<file path="src/rtl/execute_stage_buffer.sv">
// Elastic decode-to-execute operand buffer: DEPTH-entry first-word-fall-through FIFO
// with valid/ready on both sides, flush, NOP bubble when empty and a saturating stall counter.
module execute_stage_buffer #(
  parameter int XLEN    = 32,
  parameter int CTRL_W  = 16,
  parameter int DEPTH   = 2,
  parameter int STALL_W = 16
) (
  input  logic                       clk,
  input  logic                       rst,
  input  logic                       flush,
  input  logic                       in_valid,
  output logic                       in_ready,
  input  logic [XLEN-1:0]            in_data1,
  input  logic [XLEN-1:0]            in_data2,
  input  logic [XLEN-1:0]            in_immediate_data,
  input  logic [CTRL_W-1:0]          in_control,
  input  logic                       in_compflg,
  input  logic [XLEN-1:0]            in_program_counter,
  output logic                       out_valid,
  input  logic                       out_ready,
  output logic [XLEN-1:0]            out_data1,
  output logic [XLEN-1:0]            out_data2,
  output logic [XLEN-1:0]            out_immediate_data,
  output logic [CTRL_W-1:0]          out_control,
  output logic                       out_compflg,
  output logic [XLEN-1:0]            out_program_counter,
  output logic [$clog2(DEPTH+1)-1:0] count,
  output logic [STALL_W-1:0]         stall_cycles
);

  localparam int CNT_W = $clog2(DEPTH + 1);
  localparam int PTR_W = (DEPTH > 1) ? $clog2(DEPTH) : 1;
  localparam int BUN_W = 4 * XLEN + CTRL_W + 1;

  logic [BUN_W-1:0] entry_p0 [DEPTH];
  logic [BUN_W-1:0] in_bundle;
  logic [BUN_W-1:0] head_bundle;
  logic [PTR_W-1:0] wr_ptr;
  logic [PTR_W-1:0] rd_ptr;
  logic             push;
  logic             pop;

  // Pointers wrap by explicit compare so DEPTH need not be a power of two.
  function automatic logic [PTR_W-1:0] ptr_next(input logic [PTR_W-1:0] p);
    logic [PTR_W-1:0] n;
    if (p == PTR_W'(DEPTH - 1)) n = '0;
    else                        n = p + 1'b1;
    return n;
  endfunction

  function automatic logic [STALL_W-1:0] sat_inc(input logic [STALL_W-1:0] v);
    logic [STALL_W-1:0] n;
    if (&v) n = v;
    else    n = v + 1'b1;
    return n;
  endfunction

  // in_ready depends only on occupancy, never on out_ready.
  assign in_ready  = (count < CNT_W'(DEPTH));
  assign out_valid = (count != '0);
  assign push      = in_valid && in_ready && !flush;
  assign pop       = out_valid && out_ready && !flush;

  assign in_bundle = {in_program_counter, in_data1, in_data2,
                      in_immediate_data, in_control, in_compflg};

  always_ff @(posedge clk) begin
    if (push) entry_p0[wr_ptr] <= in_bundle;
  end

  always_ff @(posedge clk) begin
    if (rst) begin
      count        <= '0;
      wr_ptr       <= '0;
      rd_ptr       <= '0;
      stall_cycles <= '0;
    end else begin
      if (in_valid && !in_ready) stall_cycles <= sat_inc(stall_cycles);
      if (flush) begin
        count  <= '0;
        wr_ptr <= '0;
        rd_ptr <= '0;
      end else begin
        if (push) wr_ptr <= ptr_next(wr_ptr);
        if (pop)  rd_ptr <= ptr_next(rd_ptr);
        case ({push, pop})
          2'b10:   count <= count + 1'b1;
          2'b01:   count <= count - 1'b1;
          default: count <= count;
        endcase
      end
    end
  end

  // An empty buffer presents an all-zero bundle, i.e. a NOP bubble.
  assign head_bundle = out_valid ? entry_p0[rd_ptr] : '0;
  assign {out_program_counter, out_data1, out_data2,
          out_immediate_data, out_control, out_compflg} = head_bundle;

endmodule

</file>
<file path="config.mk">
export PLATFORM = ihp-sg13g2
export DESIGN_NAME = execute_stage_buffer
export DESIGN_NICKNAME = d
export VERILOG_FILES = /design/src/rtl/execute_stage_buffer.sv
export SDC_FILE = /design/constraint.sdc
export NUM_CORES = 1
export LEC_CHECK = 0
export ABC_AREA = 1
export BUFFER_PORTS_ARGS = -buffer_cell sg13g2_buf_2
export CAP_MARGIN = 5
export CORE_UTILIZATION = 54
export CTS_CLUSTER_SIZE = 4
export DETAILED_ROUTE_END_ITERATION = 10
export PLACE_DENSITY = 0.8
export SLEW_MARGIN = 20
export SYNTH_ARGS = -nofsm -noshare
export SYNTH_HDL_FRONTEND = slang
export SYNTH_SLANG_ARGS = --single-unit
</file>
<file path="constraint.sdc">
create_clock -name clk -period 3.36 [get_ports clk]
set_clock_uncertainty 0.2 [all_clocks]
set_input_delay 0.84 -clock clk [delete_from_list [all_inputs] [get_ports clk]]
set_output_delay 0.84 -clock clk [all_outputs]
set_load 0.01 [all_outputs]
</file>
==> results of run 1 <==
final timing paths:
kind | end | from | slack [ns] | cells past startpoint
worst min-delay path | entry_p0[0][44]$_DFFE_PP_ | entry_p0[0][44]$_DFFE_PP_ | 0.09 | 2
worst min register to register | entry_p0[0][44]$_DFFE_PP_ | entry_p0[0][44]$_DFFE_PP_ | 0.09 | 2
worst max register to register | stall_cycles[3]$_SDFFE_PP0P_ | stall_cycles[1]$_SDFFE_PP0P_ | 0.76 | 12
worst max-delay path | out_data1[8] | register | 0.61 | 7
routing by layer:
metal   GRT usage  wire [um]  vias up
Metal1          -          -     6916
Metal3      0.170      23600      336
Metal5          0        107        -
Metal2      0.294      31100     5818
Metal4    0.00180       2040       11
synth_stat cells:
| master | count | area [sq um] |
|---|---|---|
| inv_8 | 1 | 18.1 |
| buf_4 | 1 | 14.5 |
| dfrbpq_1 | 311 | 15200 |
| buf_1 | 115 | 835 |
| xnor2_1 | 11 | 160 |
| a221oi_1 | 1 | 14.5 |
| nor3_2 | 3 | 49.0 |
| buf_8 | 1 | 23.6 |
| nor2_1 | 24 | 174 |
| nand2_2 | 2 | 21.8 |
| nor3_1 | 2 | 18.1 |
| mux2_1 | 14 | 254 |
| nand2b_1 | 2 | 18.1 |
| buf_2 | 1 | 9.07 |
| inv_2 | 1 | 7.26 |
| nand4_1 | 2 | 21.8 |
| nand2_1 | 301 | 2180 |
| o21ai_1 | 424 | 3850 |
| inv_1 | 293 | 1590 |
| a21oi_1 | 151 | 1370 |
| inv_4 | 1 | 10.9 |
| nor2_2 | 9 | 98.0 |
| tiehi | 1 | 7.26 |
| xor2_1 | 1 | 14.5 |
| nand3_1 | 16 | 145 |
| a22oi_1 | 1 | 10.8 |
state kept, by name, indices dropped and copies added (netlist names), named ones only:
register / flops
rd_ptr: 1
wr_ptr: 1
stall_cycles: 16
entry_p0: 290
count: 2
where the power goes:
group	switching, mW	total [mW]	internal, mW
Combinational	0.488	0.804	0.316
Sequential	0.159	6.01	5.85
Clock	1.48	5.63	4.15
cells by family after synthesis:
| group | Yosys count | synth area share |
|---|---|---|
| compound gates | 577 | 0.200 |
| buf+inv | 414 | 0.0961 |
| simple gates | 361 | 0.104 |
| flops | 311 | 0.582 |
| mux | 14 | 0.00971 |
| xor+xnor | 12 | 0.00666 |
| other cells | 1 | 0.000277 |
placed cells by master (no fill, tap or decap), drive strengths merged:
cell type / instances
xnor2: 11
nor2: 33
buf: 592
nand4: 2
inv: 297
o21ai: 424
nor3: 5
xor2: 1
a21oi: 151
nand3: 16
a221oi: 1
tiehi: 311
nand2: 303
dfrbpq: 311
nand2b: 2
a22oi: 1
mux2: 14
metrics by stage:
stage	std cells	instance area [sq um]	power, mW
4_1_cts	2475	36100	12.5
3_5_place_dp	2377	31700	6.81
5_1_grt	2475	36100	12.8
2_1_floorplan	2000	28400	6.51
3_3_place_gp	2377	31700	6.77
6_report	2475	36100	12.4
layout make-up:
class / count / area [sq um]
inverters: 296 / 1630
flip-flops and latches: 311 / 15200
multi-input cells: 964 / 8400
repair buffers: 495 / 4190
clock inverters: 1 / 5.44
tie cells: 311 / 2260
clock buffers: 97 / 4380
fillers: 1972 / 11200
worst max-delay path, stage by stage, from the launching register on:
cell	delay [ns]
dfrbpq_1	0.27
buf_1	0.18
buf_2	0.17
buf_1	0.19
buf_1	0.19
o21ai_1	0.11
a21oi_1	0.10
buf_2	0.11
==> reports/qor.txt, run 1 <==
Crit Path Max Fanout: 8
Hold-fix buffers, CTS: 0
DRC viols: 0
Maximum VDD drop: 8740 uV
Routed Antenna Nets: 0
Measured slew at the worst slew-check pin: 0.373 ns
IO Port Bufs: 314
DR vias/cell: 5.29
Sink Count: 311
Initial Util: 0.553
First-pass GRT wire length: 88300 um
Initial antenna violation count: 0
Gr ovfl total: 0
Core Footprint: 47300 sq um
Final WL: 56900 um
Avg WL per Cell: 23.0 um
Final Hold Viols: 0
H-tree levels: 4
Setup slack after layout: 0.609 ns
Share of layout cells above drive strength 1: 0.176
DP HPWL: 42900 um
First-pass DRT Iterations: 5
Yosys reg bits: 311
Critical path arrival: 1.71 ns
Failing checks: max-fanout violations
Later-pin clock latency in the skew report: 0.39 ns
Yosys Warn Count: 1
CP Capture Type: output pin
Rel. slew slack: 0.851
Pin count of the biggest net entering global routing: 17
Max-fanout violation count: 1
Clk buf depth: 3
Initial detailed-routing violation count: 865
Layout Utilization: 0.764
Crit path time final: 2.75 ns
Fmax achieved: 0.364 GHz
Slew Limit Fails: 0
CTS tree: built
Tap cells: 0
Final Cycle Share: 0.819
Unrepaired setup endpoints after global routing: false
Setup TNS Final: 0 ns
All-Layer GR Usage: 0.113
Synth Instances: 1690
Syn-to-layout area delta: 38.0%
Setup bufs post-CTS: 0
Crit path kind: register to output pin
Mapped Area: 26200 sq um
Avg Inst Size Synth: 15.5 sq um
CTS resizes: 0
Worst EP required: 2.32 ns
Vias in the first global route: 13.3k
Nature of the critical path startpoint: register
CTS Buf Count: 95
Die area: 65100 sq um
Clk root buf: buf_8
Diodes inserted: 0
Die X-Extent: 255 um
Fin Hold WS: 0.0893 ns
Setup violators final: 0
Leak: 992 nW
Io pins: 315
Routability cong.: 0.562
Worst Hold Class: register to register
Die Y: 255 um
Count of cell types in the netlist: 26
Dpl ws: 0.845 ns
Max_cap viols: 0
Nets: 2624
# rows: 57
Via count: 13.1k
Post-synthesis sequential area ratio: 0.582
Status: finished, violations left
Clock-pin slew on the worst setup and hold paths: 0.02 ns
Pwr/cell area: 345 nW/um^2
No activity file was read; power rests on OpenSTA's default activity.
==> inputs of run 2 (changes only) <==
==> constraint.sdc (replaced) <==
create_clock -name clk -period 2.54 [get_ports clk]
set_clock_uncertainty 0.2 [all_clocks]
set_input_delay 0.635 -clock clk [delete_from_list [all_inputs] [get_ports clk]]
set_output_delay 0.635 -clock clk [all_outputs]
set_load 0.01 [all_outputs]
==> run 2 against run 1 <==
  * The flow still finishes with violations (max-fanout violations)
  * First-iteration DRC count decreased by 21%
  * Global-route usage increased by 0.12 points
  * Power increased by 32%
  * Largest cell class unchanged
  * Largest power group unchanged
==> reports/qor.txt, run 2 (synthesis results as in run 1) <==
Die Y: 255 um
DR vias/cell: 5.25
Crit path time final: 2.41 ns
Critical path's slowest cell: dfrbpq_2
R2r setup slk: 0.22 ns
Gr ovfl total: 0
Status: finished, violations left
Routability cong.: 0.571
CP delay by family, top: buffers and inverters
Unrepaired setup endpoints after global routing: false
Pin count of the biggest net entering global routing: 17
Largest regs: entry_p0 (290), stall_cycles (16), count (2)
First-pass DRT Iterations: 5
CP Capture Type: output pin
Setup violators final: 0
Initial Util: 0.553
Later-pin clock latency in the skew report: 0.39 ns
Max-fanout violation count: 1
Hold-fix buffers, CTS: 0
Nature of the critical path startpoint: register
Initial detailed-routing violation count: 685
Pwr/cell area: 454 nW/um^2
Final WL: 57300 um
Sink Count: 311
Crit Path Max Fanout: 8
Rel. slew slack: 0.904
Share of layout cells above drive strength 1: 0.183
Final Cycle Share: 0.948
Die area: 65100 sq um
Clk root buf: buf_8
Initial antenna violation count: 0
Commonest cells after routing, fill and taps aside: o21ai_1 (424), buf_2 (337), tiehi (311)
CTS tree: built
Diodes inserted: 0
Routed Antenna Nets: 0
Io pins: 315
Clock-pin slew on the worst setup and hold paths: 0.02 ns
Number of flip-flops in the largest register: 290
H-tree levels: 4
Maximum VDD drop: 11200 uV
Worst EP required: 1.70 ns
Worst Path Buf+Inv: 5
Tap cells: 0
Die X-Extent: 255 um
CTS Buf Count: 95
Final Hold Viols: 0
Failing checks: max-fanout violations
Measured slew at the worst slew-check pin: 0.240 ns
Biggest register: entry_p0
Slew Limit Fails: 0
# rows: 57
Layout Utilization: 0.769
Max_cap viols: 0
DRC viols: 0
Fin Hold WS: 0.0869 ns
Commonest non-fill, non-tap cell in the layout: o21ai_1
Cell mode on critical path: buf_1
Critical-path cell list: buf_8 -> buf_1 -> buf_1 -> buf_1 -> o21ai_1 -> a21oi_1 -> buf_2
Critical path arrival: 1.57 ns
Crit path kind: register to output pin
First-pass GRT wire length: 88700 um
Worst Hold Class: register to register
Leak: 978 nW
DP HPWL: 43700 um
Via count: 13.1k
Nets: 2645
Setup TNS Final: 0 ns
Avg WL per Cell: 23.0 um
Delay of the slowest critical-path stage: 0.26 ns
All-Layer GR Usage: 0.114
IO Port Bufs: 314
Core Footprint: 47300 sq um
Syn-to-layout area delta: 38.9%
Clk buf depth: 3
Fmax achieved: 0.415 GHz
Vias in the first global route: 13.4k
run 2: cell count changes in the layout (fill, tap and decap cells not counted), sizes merged:
cell  before  now
buf      592  613
run 2: per-stage QoR:
stage	instance area, sq um	cells	setup slack [ns]	power [mW]
global route	36300	2496	0.0137	16.9
detailed placement	31900	2397	0.256	9.03
global placement	31900	2396	0.428	8.95
finish	36300	2496	0.133	16.5
floorplan	28400	2000	0.666	8.61
CTS	36300	2495	0.0107	16.5
run 2: final cells by class:
class,count,area [sq um]
Sequential cell,311,15200
Fill cell,1971,10900
Multi-Input combinational cell,964,8400
Timing Repair Buffer,516,4410
Clock buffer,97,4380
Tie cell,311,2260
Inverter,296,1630
Clock inverter,1,5.44
run 2: path summary, 6_finish.rpt:
check,startpoint,end,cells past startpoint
max,register,out_control[0],7
min,entry_p0[0][27]$_DFFE_PP_,entry_p0[0][27]$_DFFE_PP_,2
max reg2reg,stall_cycles[1]$_SDFFE_PP0P_,stall_cycles[6]$_SDFFE_PP0P_,12
min reg2reg,entry_p0[0][27]$_DFFE_PP_,entry_p0[0][27]$_DFFE_PP_,2
run 2: what timing repair did:
item / in CTS / in global routing
setup buffers: 0 / 1
setup endpoints to repair: 0 / 71
resized for setup: 0 / 4
run 2: power by group:
part,internal [mW],total [mW],switching [mW]
registers,7.74,7.96,0.213
clock network,5.49,7.45,1.96
logic,0.423,1.08,0.652
total,13.7,16.5,2.83
run 2: tightest hold or removal path, stage by stage (launching register included):
cell	delay (ns)
dfrbpq_1	0.17
nand2_1	0.04
o21ai_1	0.04
run 2: layer usage:
metal / GRT usage / part of all wire / routed length [um] / up-vias
Metal5: 0 / 0 / 0 / -
Metal4: 0.00140 / 0.036 / 2060 / 0
Metal3: 0.168 / 0.41 / 23400 / 331
Metal2: 0.302 / 0.56 / 31900 / 5810
Metal1: - / - / - / 6962
